[src/rtl/spell_mem_arb.sv]
// Two-port (CPU / debug) request arbiter in front of spell_mem, with access watchdog.
// Define SPELL_MEM_ARB_RR_EN for round-robin arbitration; default is fixed debug priority.
module spell_mem_arb #(
  parameter int TIMEOUT_CYCLES = 255
) (
  input  logic       clk,
  input  logic       rst_n,
  input  logic       cpu_req,
  input  logic [7:0] cpu_addr,
  input  logic [7:0] cpu_wdata,
  input  logic       cpu_type_data,
  input  logic       cpu_write,
  output logic       cpu_ack,
  output logic [7:0] cpu_rdata,
  input  logic       dbg_req,
  input  logic [7:0] dbg_addr,
  input  logic [7:0] dbg_wdata,
  input  logic       dbg_type_data,
  input  logic       dbg_write,
  output logic       dbg_ack,
  output logic [7:0] dbg_rdata,
  output logic       mem_select,
  output logic [7:0] mem_addr,
  output logic [7:0] mem_data_in,
  output logic       mem_type_data,
  output logic       mem_write,
  input  logic [7:0] mem_data_out,
  input  logic       mem_data_ready,
  output logic       timeout
);

  // state  | meaning
  // IDLE   | waiting for a request, mem_select low
  // ACCESS | spell_mem access in flight, mem_* held, watchdog counting
  // RESP   | one-cycle ack (and timeout flag) to the winner
  typedef enum logic [1:0] {IDLE, ACCESS, RESP} state_t;

  localparam logic [7:0] TO_LIMIT = 8'(TIMEOUT_CYCLES);
  localparam bit         WDOG_EN  = (TIMEOUT_CYCLES != 0);

  state_t     state_q, state_d;
  logic [7:0] cnt_q, cnt_d;
  logic       win_dbg_q, win_dbg_d;
  logic       sel_q, sel_d;
  logic [7:0] addr_q, addr_d;
  logic [7:0] wdata_q, wdata_d;
  logic       type_q, type_d;
  logic       write_q, write_d;
  logic [7:0] cpu_rdata_q, cpu_rdata_d;
  logic [7:0] dbg_rdata_q, dbg_rdata_d;
  logic       cpu_ack_q, cpu_ack_d;
  logic       dbg_ack_q, dbg_ack_d;
  logic       timeout_q, timeout_d;
  logic       grant_dbg;

`ifdef SPELL_MEM_ARB_RR_EN
  // Remembers who won the last grant; reset value means "CPU went last".
  logic last_dbg_q, last_dbg_d;

  always_comb begin
    grant_dbg  = dbg_req && (!cpu_req || !last_dbg_q);
    last_dbg_d = last_dbg_q;
    if (state_q == IDLE && (cpu_req || dbg_req)) begin
      last_dbg_d = grant_dbg;
    end
  end

  always_ff @(posedge clk or negedge rst_n) begin
    if (!rst_n) begin
      last_dbg_q <= 1'b0;
    end else begin
      last_dbg_q <= last_dbg_d;
    end
  end
`else
  always_comb grant_dbg = dbg_req;
`endif

  always_comb begin
    state_d     = state_q;
    cnt_d       = cnt_q;
    win_dbg_d   = win_dbg_q;
    sel_d       = sel_q;
    addr_d      = addr_q;
    wdata_d     = wdata_q;
    type_d      = type_q;
    write_d     = write_q;
    cpu_rdata_d = cpu_rdata_q;
    dbg_rdata_d = dbg_rdata_q;
    cpu_ack_d   = 1'b0;
    dbg_ack_d   = 1'b0;
    timeout_d   = 1'b0;
    case (state_q)
      IDLE: begin
        if (cpu_req || dbg_req) begin
          win_dbg_d = grant_dbg;
          sel_d     = 1'b1;
          cnt_d     = 8'd0;
          addr_d    = grant_dbg ? dbg_addr      : cpu_addr;
          wdata_d   = grant_dbg ? dbg_wdata     : cpu_wdata;
          type_d    = grant_dbg ? dbg_type_data : cpu_type_data;
          write_d   = grant_dbg ? dbg_write     : cpu_write;
          state_d   = ACCESS;
        end
      end
      ACCESS: begin
        // Ready takes precedence over a watchdog expiry on the same edge.
        if (mem_data_ready || (WDOG_EN && cnt_q == TO_LIMIT)) begin
          sel_d     = 1'b0;
          state_d   = RESP;
          timeout_d = !mem_data_ready;
          if (win_dbg_q) begin
            dbg_ack_d = 1'b1;
          end else begin
            cpu_ack_d = 1'b1;
          end
          if (!write_q) begin
            if (win_dbg_q) begin
              dbg_rdata_d = mem_data_ready ? mem_data_out : 8'hFF;
            end else begin
              cpu_rdata_d = mem_data_ready ? mem_data_out : 8'hFF;
            end
          end
        end else if (cnt_q != 8'hFF) begin
          cnt_d = cnt_q + 8'd1;
        end
      end
      RESP: begin
        state_d = IDLE;
      end
      default: begin
        state_d = IDLE;
        sel_d   = 1'b0;
      end
    endcase
  end

  always_ff @(posedge clk or negedge rst_n) begin
    if (!rst_n) begin
      state_q     <= IDLE;
      cnt_q       <= 8'd0;
      win_dbg_q   <= 1'b0;
      sel_q       <= 1'b0;
      addr_q      <= 8'd0;
      wdata_q     <= 8'd0;
      type_q      <= 1'b0;
      write_q     <= 1'b0;
      cpu_rdata_q <= 8'd0;
      dbg_rdata_q <= 8'd0;
      cpu_ack_q   <= 1'b0;
      dbg_ack_q   <= 1'b0;
      timeout_q   <= 1'b0;
    end else begin
      state_q     <= state_d;
      cnt_q       <= cnt_d;
      win_dbg_q   <= win_dbg_d;
      sel_q       <= sel_d;
      addr_q      <= addr_d;
      wdata_q     <= wdata_d;
      type_q      <= type_d;
      write_q     <= write_d;
      cpu_rdata_q <= cpu_rdata_d;
      dbg_rdata_q <= dbg_rdata_d;
      cpu_ack_q   <= cpu_ack_d;
      dbg_ack_q   <= dbg_ack_d;
      timeout_q   <= timeout_d;
    end
  end

  assign mem_select    = sel_q;
  assign mem_addr      = addr_q;
  assign mem_data_in   = wdata_q;
  assign mem_type_data = type_q;
  assign mem_write     = write_q;
  assign cpu_rdata     = cpu_rdata_q;
  assign dbg_rdata     = dbg_rdata_q;
  assign cpu_ack       = cpu_ack_q;
  assign dbg_ack       = dbg_ack_q;
  assign timeout       = timeout_q;

endmodule

[config.mk]
export PLATFORM = ihp-sg13g2
export DESIGN_NAME = spell_mem_arb
export DESIGN_NICKNAME = d
export VERILOG_FILES = /design/src/rtl/spell_mem_arb.sv
export SDC_FILE = /design/constraint.sdc
export NUM_CORES = 1
export LEC_CHECK = 0
export ABC_AREA = 0
export BUFFER_PORTS_ARGS = -buffer_cell sg13g2_buf_2
export CAP_MARGIN = 20
export CORE_UTILIZATION = 43
export CTS_BUF_LIST = sg13g2_buf_16
export DETAILED_ROUTE_END_ITERATION = 10
export GPL_TIMING_DRIVEN = 0
export PLACE_DENSITY = 0.74
export SYNTH_ARGS = -nofsm -noshare
export SYNTH_HDL_FRONTEND = slang
export SYNTH_SLANG_ARGS = --single-unit
[constraint.sdc]
create_clock -name clk -period 1 [get_ports clk]
set_clock_uncertainty 0.2 [all_clocks]
set_input_delay 0.1 -clock clk [delete_from_list [all_inputs] [get_ports clk]]
set_output_delay 0.1 -clock clk [all_outputs]
set_load 0.02 [all_outputs]
# After elaboration in Yosys (flattened, before gate mapping)
# Cells that the tools add are included.
[totals]
regBits = 49
latchBits = 0
mem_bits_rw = 0
romBits = 0
inputBits = 49
output_inout_bits = 38
word_cells = 59
n_memories = 0
[op_classes]
n_addsub = 1
multipliers = 0
div_mod_pow = 0
magnitude_cmp = 0
n_eq_ne = 8
n_shift = 0
muxes = 23
n_bitwise = 3
n_reduce_logical = 11
[ops]
columns = ["operator", "n"]
rows = [
  ["$mux 8", 6],
  ["$pmux 8 s2", 1],
  ["$mux 1", 12],
  ["$reduce_and 4->1", 3],
  ["$add 8x1->8 const B", 1],
  ["$eq 8x8->1 const B", 1],
  ["$ne 2x2->1 const B", 4],
  ["$ne 8x8->1 const B", 1],
  ["$mux 2", 2],
  ["$pmux 2 s2", 1],
  ["$reduce_and 2->1", 2],
  ["$not 1->1", 3],
  ["$pmux 1 s3", 1],
  ["$reduce_and 3->1", 1],
  ["$eq 2x1->1 const B", 1],
  ["$eq 2x2->1 const B", 1],
  ["$logic_not 2->1", 1],
  ["$logic_or 1x1->1", 2],
  ["$reduce_bool 2->1", 1],
  ["$logic_not 1->1", 1],
]

# Longest topological paths before layout
# Gate-level depths: netlist of run 1.
[depth]
depth_word = 4
mapped_depth = 6

# Worst setup path after synthesis of run 1
# OpenSTA, ideal clock, no wires.
[synth_timing]
kind = "flip-flop to flip-flop"
from = "reg cnt_q[3]"
to = "reg cnt_q[0]"
t_arrival_ns = 0.784
required_ns = 0.669
path_slack_ns = -0.115
stages_incl_launch_ff = 5
n_path_buf = 0
period_less_slack_ns = 1.115
cell_sequence = "dfrbpq_1 > and4_1 > a21o_2 > o21ai_1 > o21ai_1"
[synth_between]
elab_chain_len = 4
elab_cells_between_ends = 6
cone_classes = "4 x eq/ne; 2 x reduce/logical"
[synth_rtl]
columns = ["item", "line", "text"]
rows = [
  ["start, declared", "42", "logic [7:0] cnt_q, cnt_d;"],
  ["start signal, assigned", "155", "cnt_q <= cnt_d;"],
  ["$eq 8x8->1", "108", "if (mem_data_ready || (WDOG_EN && cnt_q == TO_LIMIT)) begin"],
  ["$logic_or 1x1->1", "108", ""],
  ["$ne 2x2->1 (no source line)", "--", ""],
  ["$reduce_and 4->1 (no source line) (*)", "--", ""],
]
# Mark *: on every way between the ends. The rest lies on a longest branch, timed or not.
# A chain may end at the register's enable or synchronous reset.

# Final worst setup path of run 1
[layout_timing]
from = "reg cnt_q[1]"
to = "reg cnt_q[5]"
[layout_between]
elab_chain_len = 4
elab_cells_between_ends = 10
cone_classes = "1 x add/sub; 4 x eq/ne; 3 x mux; 2 x reduce/logical"
[layout_rtl]
columns = ["item", "line"]
rows = [
  ["$add 8x1->8 or $eq 8x8->1 (tied branches)", "125, 108"],
  ["$mux 8 or $logic_or 1x1->1 (tied branches)", "124, 108"],
  ["$mux 8 or $ne 2x2->1 (tied branches)", "--"],
  ["$pmux 8 s2 or $reduce_and 4->1 (tied branches)", "--"],
]
# Several ways; a longest one is shown, not always the timed one. The select of a mux whose other input is x is not followed.

==> results of run 1 <==
timing repair:
item                                    4_1_cts  5_1_grt
resized for setup                            56       27
setup buffers                                17       16
endpoints found under the setup margin       61       47
pin swaps                                    26       14
endpoints found under the hold margin        36        1
power by group:
part / total, mW / internal [mW] / switching (mW)
sequential: 4.13 / 3.79 / 0.340
clock: 1.92 / 1.33 / 0.590
combinational: 3.29 / 1.66 / 1.62
critical path: cells and delay by family, from the launching register on:
kind,cells,cell delay (ps)
AND/OR/NAND/NOR,1,200
buffers and inverters,1,130
AO/OA/AOI/OAI,3,340
flip-flops,1,190
flip-flops by register name, indices dropped and copies added (netlist names):
name	flops
cnt_q	8
cpu_rdata	8
dbg_rdata	8
mem_addr	8
mem_data_in	8
state_q	2
cpu_ack	1
dbg_ack	1
mem_select	1
mem_type_data	1
mem_write	1
timeout	1
win_dbg_q	1
per-stage QoR:
stage	worst slack, ps	total power, mW	utilization (%)
2_1_floorplan	-111	5.26	-
3_3_place_gp	-350	6.10	53.1
3_5_place_dp	-537	6.26	54.8
4_1_cts	-163	8.96	71.9
5_1_grt	-263	9.73	75.1
6_report	-193	9.34	75.1
logic make-up after synthesis:
family	Yosys count	share of synthesized area, %
multiplexers	3	1.34
buffers and inverters	36	5.55
flip-flops	49	59.2
AND/OR/NAND/NOR	82	17.8
AO/OA/AOI/OAI	67	16.2
layer usage:
| layer | wire, um | vias up | GRT usage [%] | part of all wire, % |
|---|---|---|---|---|
| Metal5 | 0 | - | 0 | 0 |
| Metal4 | 369 | 0 | 0.135 | 3.2 |
| Metal3 | 4690 | 64 | 12.8 | 41 |
| Metal2 | 6290 | 1093 | 22.8 | 55 |
| Metal1 | - | 1231 | - | - |
area by class of cell:
type	instances	area, sq um	share of cell area [%]
timing repair buffer	177	2120	31.0
sequential	49	2420	35.3
buffer	9	152	2.23
clock inverter	7	38.1	0.557
multi-input combinational	152	1560	22.8
clock buffer	9	408	5.96
inverter	27	147	2.15
layout by cell type, fill, tap and decap left out, types with 4 or more instances in the layout:
cell type,count
buf_1,27
buf_4,5
nor2b_1,18
a21oi_2,11
nor2_2,17
a21oi_1,27
o21ai_1,8
dlygate4sd3_1,39
buf_2,100
buf_16,14
nand2_1,6
a22oi_1,19
inv_1,34
nand4_1,4
nor2_1,14
dfrbpq_2,9
buf_8,10
dfrbpq_1,40
nand3_1,8
worst min path at each step:
stage                               to  cells after the start            from
after floorplan               cnt_q[2]                      0           rst_n
after global placement    cpu_rdata[7]                      2    cpu_rdata[7]
after detailed placement  cpu_rdata[7]                      2    cpu_rdata[7]
after CTS                      timeout                      4  mem_data_ready
after global routing          cnt_q[4]                      4  mem_data_ready
final                         cnt_q[4]                      4  mem_data_ready
==> metrics.sh, run 1 <==
WELL_TAP_COUNT=0
FILL_CELLS=370
SYN_TO_FINAL_GROWTH_PCT=68.7
CHIPWIDTH_UM=132
DIODES=0
SYNTH.DISTINCT_CELLS=23
FP.DIEAREA_SQ_UM=17500
YS.FLOP_TYPE='dfrbpq_1'
POST_SYNTH.CELL_AREA_AVG_SQ_UM=17.1
PORT_BUFFERS=86
VIA_PER_INST=5.55
TOTAL_NEG_SETUP_SLACK_PS=-6310
GLOBALROUTE.TOTALOVERFLOW=0
SYN-CELL-AREA_SQ_UM=4060
CRIT_PATH_TOP_DELAY_CELL='and4_1'
CRITICAL_PATH_MAXIMUM_FANOUT=6
FLOORPLAN.INITIALDENSITY_PCT=44.5
FINALMAXSLEWVIOLATIONS=0
FINAL_CRITICAL_PATH_SETUP_SLACK_PS=-193
TIGHTEST_SLEW_PS=235
CLKLATENCYLATEPIN_PS=160
CTS_TREE='built'
GR-USAGE-ALL-LAYERS_PCT=8.62
CTS.HTREE.LEVELS=3
WORSTHOLDPATHTYPE='in2reg'
CP.ARRIVAL_PS=1020
CTS-HOLD-FIX-BUFFERS=39
FIN_CRIT_PS=1190
SYNTH_TOP_AREA_SHARE_PCT=59.2
GRT_START_MAX_NET_PINS=9
DR_PASS1_ITERATIONS=4
TOTALWIRELENGTH_UM=11400
R2R.WORST_PATH.CELLS=5
MAX-SLEW-MARGIN-REL_PCT=90.6
CP.REQUIRED_PS=830
MAX_STAGE_DELAY_PS=200
POSTROUTEANTENNANETS=0
CRIT_PATH_CATEGORY='reg2reg'
CTS.SINKS=49
INITIALDRTVIOLATIONCOUNT=137
DRT-WIRELENGTH-PER-CELL_UM=26.4
WORST_R2R_ENDPOINT='cnt_q[5]'
CTS_INSERTED_BUFFERS=9
STARTPOINT='cnt_q[1]'
MAX-CLOCK-PATH-BUFFERS=2
REMAINING_DRC_ERRORS=0
MAX_CAP_VIOL_COUNT=0
MAXIMUM_VDD_DROP_mV=13.3
STATUS='complete, but fails checks'
PLACE.GP.CONGESTION=0.556
LAYOUTNONFILLERINSTCOUNT=430
FINAL_AREA_SQ_UM=6850
WORST-R2R-SETUP-SLACK_PS=-190
NUM_ROWS=25
DETAILEDPLACEMENTHPWL_UM=7260
ACHIEVABLE-FREQUENCY_MHz=838
END_KIND='register'
UNREPAIRED_SETUP_ENDPOINTS_AFTER_GLOBAL_ROUTING='true'
PLACED_CELLS=344
DIE-HEIGHT_UM=132
NUM_IO_PINS=87
TIMING.CRITICAL_PATH.FROM_TYPE='register'
TIMING.FINAL.SETUP_VIOLATIONS=44
FINALNETCOUNT=474
COREAREA_SQ_UM=9120
TOTAL_LEAKAGE_POWER_nW=217
VIOLATIONS='hold timing, setup timing'
SYNTH.YOSYS.SEQ_AREA_SHARE_PCT=59.2
YOSYS.CELL_COUNT.TOP_TYPE='dfrbpq_1'
R2R_START='cnt_q[1]'
CTS_ROOT_BUF='buf_16'
PLACED_AREA_SQ_UM=5000
WORST_SETUP_HOLD_PATH_CLK_SLEW_PS=20
CRITPATHCAPTURE='cnt_q[5]'
WORST_HOLD_SLACK_PS=-1.50
NUMBER_OF_ANTENNA_VIOLATIONS_AT_THE_FIRST_CHECK_IN_GLOBAL_ROUTING=0
CRIT_TOP_CELL='o21ai_1'
GRT_PASS1_VIAS=2435
SYN_INST=237
SYNTH.TOP_CELLS.BY_COUNT='49 x dfrbpq_1, 37 x a21oi_1, 31 x nor2_1, 27 x inv_1, 20 x nor2b_1'
FINAL_MIN_PERIOD_OVER_CLOCK_PERIOD_PCT=119
POSTSYNTHNETCOUNT=286
POST_ROUTE_CELLS_DRIVE_ABOVE_1_SHARE_PCT=40.5
GRT_FIRST_PASS_WIRELENGTH_UM=16700
YOSYSWARNINGS=1
SYNTH.LARGEST_AREA_CELL='dfrbpq_1'
PWR_DENSITY_CELL_nW_PER_UM2=1360
MAX_FANOUT_VIOLATION_COUNT=0
TIMING.FINAL.HOLD_VIOLATIONS=1
SYNTH_SEQ_CELLS=49
WORSTPATHCELLLIST='and4_1 -> a21o_2 -> o21ai_1 -> buf_2 -> o21ai_1'
DETAILROUTE.VIA_COUNT=2388
POST_SYNTH_MAIN_AREA_CONTRIBUTORS='dfrbpq_1 59%, a21oi_1 8.3%, nor2_1 5.5%, a22oi_1 5.1%, nor2b_1 4.5%'
No activity file was read; power rests on OpenSTA's default activity.
==> run 2, diff against run 1 <==
Settings changed: CORE_MARGIN set to 25, PLACE_DENSITY 0.74 to not set, PLACE_DENSITY_LB_ADDON set to 0.08.
==> run 2 against run 1 <==
The run ends with setup timing unresolved; sequential power about the same; wire length up 0.71%; worst setup slack better by 31 ps; via count up 1.3%; critical path depth increased by 2; first-iteration DRC count up 36%; final cell count up 3.0%; maximum frequency increased by 2.6%; hold slack better by 7.1 ps; sequential share of layout area decreased by 0.75 points; critical path type unchanged; largest cell class unchanged.
==> metrics.sh, run 2 (synthesized netlist as in run 1, its figures left out) <==
TIMING.FINAL.HOLD_VIOLATIONS=0  # -1
CTS_INSERTED_BUFFERS=9  # unchanged
METAL4_ROUTED_LENGTH_UM=221  # -40%
GLOBALROUTE.TOTALOVERFLOW=0  # unchanged
POSTROUTEANTENNANETS=0  # unchanged
FINAL_MIN_PERIOD_OVER_CLOCK_PERIOD_PCT=116  # -3.1 points
ACHIEVABLE-FREQUENCY_MHz=861  # +2.6%
MOST-COMMON-LAYOUT-CELLS='97 x buf_2, 43 x dlygate4sd3_1, 42 x buf_1'
CTS.HTREE.LEVELS=3  # unchanged
TOTAL_LEAKAGE_POWER_nW=211  # -3.0%
FINAL_CRITICAL_PATH_SETUP_SLACK_PS=-162  # +30.7 ps
PORT_BUFFERS=86  # unchanged
COREAREA_SQ_UM=9120  # unchanged
CRIT_PATH_TOP_DELAY_CELL='dfrbpq_2'
DR_PASS1_ITERATIONS=4  # unchanged
POST_ROUTE_CELLS_DRIVE_ABOVE_1_SHARE_PCT=39.3  # -1.2 points
TOTALWIRELENGTH_UM=11400  # +0.71%
WORSTPATHCELLLIST='nand2b_1 -> buf_4 -> buf_8 -> nor3_2 -> nand2_2 -> buf_8 -> a22oi_1'
CLKLATENCYLATEPIN_PS=160  # about the same
CRIT_TOP_CELL='buf_8'
MAX_FANOUT_VIOLATION_COUNT=0  # unchanged
DETAILEDPLACEMENTHPWL_UM=7610  # +4.9%
CP.REQUIRED_PS=830  # about the same
NUM_ROWS=25  # unchanged
CTS_ROOT_BUF='buf_16'
HIGHEST_LAYER='Metal4'
VIA_PER_INST=5.46  # -1.7%
SYN_TO_FINAL_GROWTH_PCT=72.4
FINALMAXSLEWVIOLATIONS=0  # unchanged
LAYOUTNONFILLERINSTCOUNT=443  # +3.0%
CTS.SINKS=49  # unchanged
MAX-SLEW-MARGIN-REL_PCT=90.5  # -0.14 points
REMAINING_DRC_ERRORS=0  # unchanged
WORST_SETUP_HOLD_PATH_CLK_SLEW_PS=20  # about the same
END_KIND='register'
TIMING.CRITICAL_PATH.FROM_TYPE='register'
GRT_PASS1_VIAS=2572  # +5.6%
DETAILROUTE.VIA_COUNT=2418  # +1.3%
PLACE.GP.CONGESTION=0.550  # -1.1%
NUM_IO_PINS=87  # unchanged
UNREPAIRED_SETUP_ENDPOINTS_AFTER_GLOBAL_ROUTING='true'
MAX_STAGE_DELAY_PS=190  # about the same
CRIT_PATH_CATEGORY='reg2reg'
TOTAL_NEG_SETUP_SLACK_PS=-4570  # +1740 ps
LAYOUT.CELLS.MOST_COMMON='buf_2'
FLOORPLAN.INITIALDENSITY_PCT=44.5  # unchanged
WELL_TAP_COUNT=0  # unchanged
NUMBER_OF_ANTENNA_VIOLATIONS_AT_THE_FIRST_CHECK_IN_GLOBAL_ROUTING=0  # unchanged
MULTI_INPUT_AREA_SQ_UM=1590  # +2.1%
FIN_CRIT_PS=1160  # -30.7 ps
STATUS='complete, but fails checks'
DIE-HEIGHT_UM=147  # +11%
GR-USAGE-ALL-LAYERS_PCT=7.32  # -1.3 points
CHIPWIDTH_UM=147  # +11%
POST-PLACE-WS_PS=-551  # -14.2 ps
FILL_CELLS=353  # -4.6%
GRT_FIRST_PASS_WIRELENGTH_UM=17400  # +4.7%
FP.DIEAREA_SQ_UM=21600  # +24%
DRT-WIRELENGTH-PER-CELL_UM=25.8  # -2.2%
PLACED_CELLS=345  # +0.29%
PWR_DENSITY_CELL_nW_PER_UM2=1350  # -1.3%
LAYOUT.AREA.SEQ_SQ_UM=2420  # unchanged
FINALNETCOUNT=487  # +2.7%
MAX-CLOCK-PATH-BUFFERS=2  # unchanged
FINAL_CORE_UTILIZATION_PCT=76.7  # +1.6 points
CRITICAL_PATH_MAXIMUM_FANOUT=5  # -1
TIMING.FINAL.SETUP_VIOLATIONS=45  # +2.3%
TIGHTEST_SLEW_PS=238  # +3.50 ps
GRT_START_MAX_NET_PINS=9  # unchanged
DETAILROUTE.WIRELENGTH.METAL3_UM=4970  # +5.9%
ROUTE.LAYER.METAL2.WL_UM=6240  # -0.79%
MAX_CAP_VIOL_COUNT=0  # unchanged
INITIALDRTVIOLATIONCOUNT=187  # +36%
CP.ARRIVAL_PS=990  # -30 ps
VIOLATIONS='setup timing'
CTS_TREE='built'
DIODES=0  # unchanged
MAXIMUM_VDD_DROP_mV=7.95  # -40%
WORSTHOLDPATHTYPE='in2reg'
==> run 2: cell count changes in the layout (fill, tap and decap cells not counted), moves of 2 or more <==
cell / delta
a21oi_2: +4
dlygate4sd3_1: +4
buf_8: -2
buf_4: -2
buf_1: +15
a21oi_1: -4
buf_2: -3
==> run 2: worst max-delay path: cells and delay by family, from the launching register on <==
family | cells | cell delay (ps)
AOI/OAI and AO/OA | 1 | 80
and+or+nand+nor | 3 | 290
DFF | 1 | 190
buffers and inverters | 3 | 260
==> run 2: power breakdown <==
| part | internal [mW] | switching [mW] |
|---|---|---|
| clock | 1.33 | 0.608 |
| combinational | 1.70 | 1.66 |
| sequential | 3.79 | 0.320 |
| total | 6.83 | 2.59 |
==> run 2: cell type report <==
| cell class | count | area share, % |
|---|---|---|
| Sequential cell | 49 | 34.6 |
| Timing Repair Buffer | 191 | 31.9 |
| Multi-Input combinational cell | 152 | 22.8 |
| Clock buffer | 9 | 5.84 |
| Buffer | 8 | 2.26 |
| Inverter | 27 | 2.10 |
| Clock inverter | 7 | 0.545 |
==> run 2: path summary, 6_finish.rpt <==
| check | startpoint | slack [ps] | cells after the start | end |
|---|---|---|---|---|
| max | state_q[1] | -160 | 7 | dbg_rdata[4] |
| min | cpu_write | 6 | 4 | mem_write |
| max reg2reg | state_q[1] | -160 | 7 | dbg_rdata[4] |
| min reg2reg | cnt_q[7] | 90 | 2 | timeout |
| max in group asynchronous | rst_n | 180 | 3 | mem_addr[6] |
| min in group asynchronous | rst_n | 110 | 2 | mem_select |
==> run 2: repair_timing <==
item	in CTS	in global routing
resized for setup	70	21
setup endpoints to repair	46	49
endpoints found under the hold margin	37	0
pin swaps	30	17
setup buffers	35	5
hold buffers	43	0
==> run 2: layer usage <==
| metal | global-route usage [%] | vias up |
|---|---|---|
| Metal1 | - | 1255 |
| Metal2 | 19.0 | 1118 |
| Metal3 | 11.1 | 45 |
| Metal5 | 0 | - |
| Metal4 | 0.0424 | 0 |
==> run 2: metrics by stage <==
step | power [mW] | hold slack (ps) | area [sq um]
floorplan | 5.26 | -2.99 | 4060
CTS | 9.25 | -7.31 | 6850
detailed placement | 6.27 | 76.5 | 5000
finish | 9.41 | 5.63 | 6990
global route | 9.84 | 12.3 | 6990
global placement | 6.15 | 72.2 | 4840
==> run 3, diff against run 2 <==
Settings changed: RECOVER_POWER set to 25.
Clock period 1 ns to 1.4 ns, I/O delays scaled along.
==> run 3 against run 2 <==
The run now ends clean; critical path depth shrank 3; highest routed layer unchanged; first-iteration DRC count shrank 34%; sequential power shrank 29%; sequential share of layout area grew 6.7 points; final cell count shrank 13%; non-clock buffer count shrank 59; total power shrank 38%; count of clock-buffer cells in the layout is the same; via count shrank 13%.
==> metrics.sh, run 3 (synthesized netlist as in run 1, its figures left out) <==
CTS_ROOT_BUF='buf_16'
CRIT_PATH_TOP_DELAY_CELL='dfrbpq_1'
PORT_BUFFERS=86  # unchanged
POSTROUTEANTENNANETS=0  # unchanged
POST_ROUTE_CELLS_DRIVE_ABOVE_1_SHARE_PCT=22.9  # -16 points
PLACE.GP.CONGESTION=0.536  # -2.7%
VIA_PER_INST=5.48  # +0.34%
WORST_R2R_ENDPOINT='cnt_q[0]'
END_KIND='register'
CP.REQUIRED_PS=1220  # +390 ps
COREAREA_SQ_UM=9120  # unchanged
MAX_FANOUT_VIOLATION_COUNT=0  # unchanged
WORSTHOLDPATHTYPE='in2reg'
FP.DIEAREA_SQ_UM=21600  # unchanged
NUM_ROWS=25  # unchanged
CTS_TREE='built'
MOST-COMMON-LAYOUT-CELLS='65 x buf_2, 49 x dfrbpq_1, 47 x buf_1'
DETAILROUTE.VIA_COUNT=2103  # -13%
DIE-HEIGHT_UM=147  # unchanged
CLKLATENCYLATEPIN_PS=160  # about the same
TOTALWIRELENGTH_UM=9880  # -14%
LAYOUT.CELLS.MOST_COMMON='buf_2'
GRT_START_MAX_NET_PINS=9  # unchanged
R2R.WORST_PATH.CELLS=4  # -3
MAX_CAP_VIOL_COUNT=0  # unchanged
REMAINING_DRC_ERRORS=0  # unchanged
LAYOUTNONFILLERINSTCOUNT=384  # -13%
WORST_SETUP_HOLD_PATH_CLK_SLEW_PS=20  # about the same
NUMBER_OF_ANTENNA_VIOLATIONS_AT_THE_FIRST_CHECK_IN_GLOBAL_ROUTING=0  # unchanged
GLOBALROUTE.TOTALOVERFLOW=0  # unchanged
STARTPOINT='cnt_q[3]'
TIMING.FINAL.SETUP_VIOLATIONS=0  # -100%
CRIT_PATH_CATEGORY='reg2reg'
PLACED_CELLS=344  # -0.29%
NUM_IO_PINS=87  # unchanged
WELL_TAP_COUNT=0  # unchanged
TIMING.CRITICAL_PATH.FROM_TYPE='register'
FINAL_CORE_UTILIZATION_PCT=63.9  # -13 points
GR-USAGE-ALL-LAYERS_PCT=6.32  # -1.0 points
WORST-R2R-SETUP-SLACK_PS=60  # +230 ps
FINALMAXSLEWVIOLATIONS=0  # unchanged
INITIALDRTVIOLATIONCOUNT=124  # -34%
DRT-WIRELENGTH-PER-CELL_UM=25.7  # -0.38%
CP.ARRIVAL_PS=1160  # +170 ps
SYN_TO_FINAL_GROWTH_PCT=43.5
ACHIEVABLE-FREQUENCY_MHz=748  # -13%
CTS.HTREE.LEVELS=3  # unchanged
CHIPWIDTH_UM=147  # unchanged
CRITPATHCAPTURE='cnt_q[0]'
GRT_FIRST_PASS_WIRELENGTH_UM=15000  # -14%
MAXIMUM_VDD_DROP_mV=7.47  # -6.1%
STATUS='finished clean'
CTS.SINKS=49  # unchanged
TIMING.FINAL.HOLD_VIOLATIONS=0  # unchanged
UNREPAIRED_SETUP_ENDPOINTS_AFTER_GLOBAL_ROUTING='false'
WORSTPATHCELLLIST='and4_1 -> a21o_2 -> o21ai_1 -> o21ai_1'
TIGHTEST_SLEW_PS=354  # +115 ps
R2R_START='cnt_q[3]'
MAX-CLOCK-PATH-BUFFERS=2  # unchanged
FIN_CRIT_PS=1340  # +175 ps
CRITICAL_PATH_MAXIMUM_FANOUT=8  # +3
DETAILEDPLACEMENTHPWL_UM=7660  # +0.56%
MAX-SLEW-MARGIN-REL_PCT=85.9  # -4.6 points
CRIT_TOP_CELL='o21ai_1'
GRT_PASS1_VIAS=2284  # -11%
DR_PASS1_ITERATIONS=4  # unchanged
FLOORPLAN.INITIALDENSITY_PCT=44.5  # unchanged
CTS_INSERTED_BUFFERS=9  # unchanged
DIODES=0  # unchanged
FINAL_MIN_PERIOD_OVER_CLOCK_PERIOD_PCT=95.5  # -21 points
TOTAL_LEAKAGE_POWER_nW=248  # +18%
FINALNETCOUNT=428  # -12%
MAX_STAGE_DELAY_PS=250  # +60 ps
PWR_DENSITY_CELL_nW_PER_UM2=1010  # -25%
[run 3: cell types whose count changed in the layout (fill, tap and decap cells not counted), moves of 9 or more]
| cell | change |
|---|---|
| nor2_1 | +17 |
| dfrbpq_2 | -9 |
| a21oi_1 | +14 |
| buf_2 | -32 |
| dlygate4sd3_1 | -22 |
| a21oi_2 | -14 |
| nor2_2 | -17 |
| dfrbpq_1 | +9 |
[run 3: layout make-up]
| class | instances | area, sq um |
|---|---|---|
| flip-flops and latches | 49 | 2400 |
| multi-input cells | 152 | 1440 |
| clock buffers | 9 | 408 |
| inverters | 27 | 147 |
| fillers | 473 | 3290 |
| clock inverters | 7 | 38.1 |
| repair buffers | 131 | 1320 |
| plain buffers | 9 | 78.0 |
[run 3: report_power, final]
part	total, mW	internal [mW]	switching, mW
clock	1.38	0.949	0.427
sequential	2.92	2.69	0.229
combinational	1.58	0.650	0.932
total	5.88	4.29	1.59
[run 3: critical path, delay by kind of cell, from the launching register on]
kind | cells | cell delay [ps]
AOI/OAI and AO/OA | 3 | 510
DFF | 1 | 250
and+or+nand+nor | 1 | 230
[run 3: worst min path at each step]
stage | end | slack (ps) | start | cells after the start
2_1_floorplan | cnt_q[0] | 40 | rst_n | 0
5_1_grt | win_dbg_q | 9 | cpu_req | 4
3_5_place_dp | timeout | 80 | cnt_q[7] | 2
6_report | cpu_rdata[6] | 5 | mem_data_out[6] | 3
3_3_place_gp | dbg_rdata[7] | 80 | dbg_rdata[7] | 2
4_1_cts | cpu_rdata[6] | 0.3 | mem_data_out[6] | 3
[run 3: metal layers]
metal	wire length, um	up-vias	GRT usage, %
Metal4	109	0	0.0212
Metal3	4630	23	10.3
Metal1	-	1142	-
Metal5	0	-	0
Metal2	5140	938	15.5
[run 3: timing repair]
action / 4_1_cts / 5_1_grt
gates cloned: 0 / 0
hold buffers: 21 / 0
hold endpoints to repair: 25 / 0
resized for setup: 9 / 6
endpoints found under the setup margin: 25 / 21
setup buffers: 0 / 3
pin swaps: 2 / 3
[run 3: through the flow]
| step | instance area, sq um | setup WS [ps] | power (mW) | hold WS (ps) | setup TNS (ps) |
|---|---|---|---|---|---|
| finish | 5820 | 63.4 | 5.88 | 4.52 | 0 |
| global route | 5820 | 2.70 | 6.17 | 8.92 | 0 |
| detailed placement | 4990 | -136 | 4.47 | 78.6 | -2090 |
| global placement | 4840 | 34.6 | 4.38 | 77.1 | 0 |
| CTS | 5800 | 35.3 | 5.93 | 0.329 | 0 |
| floorplan | 4060 | 285 | 3.75 | 37.0 | 0 |
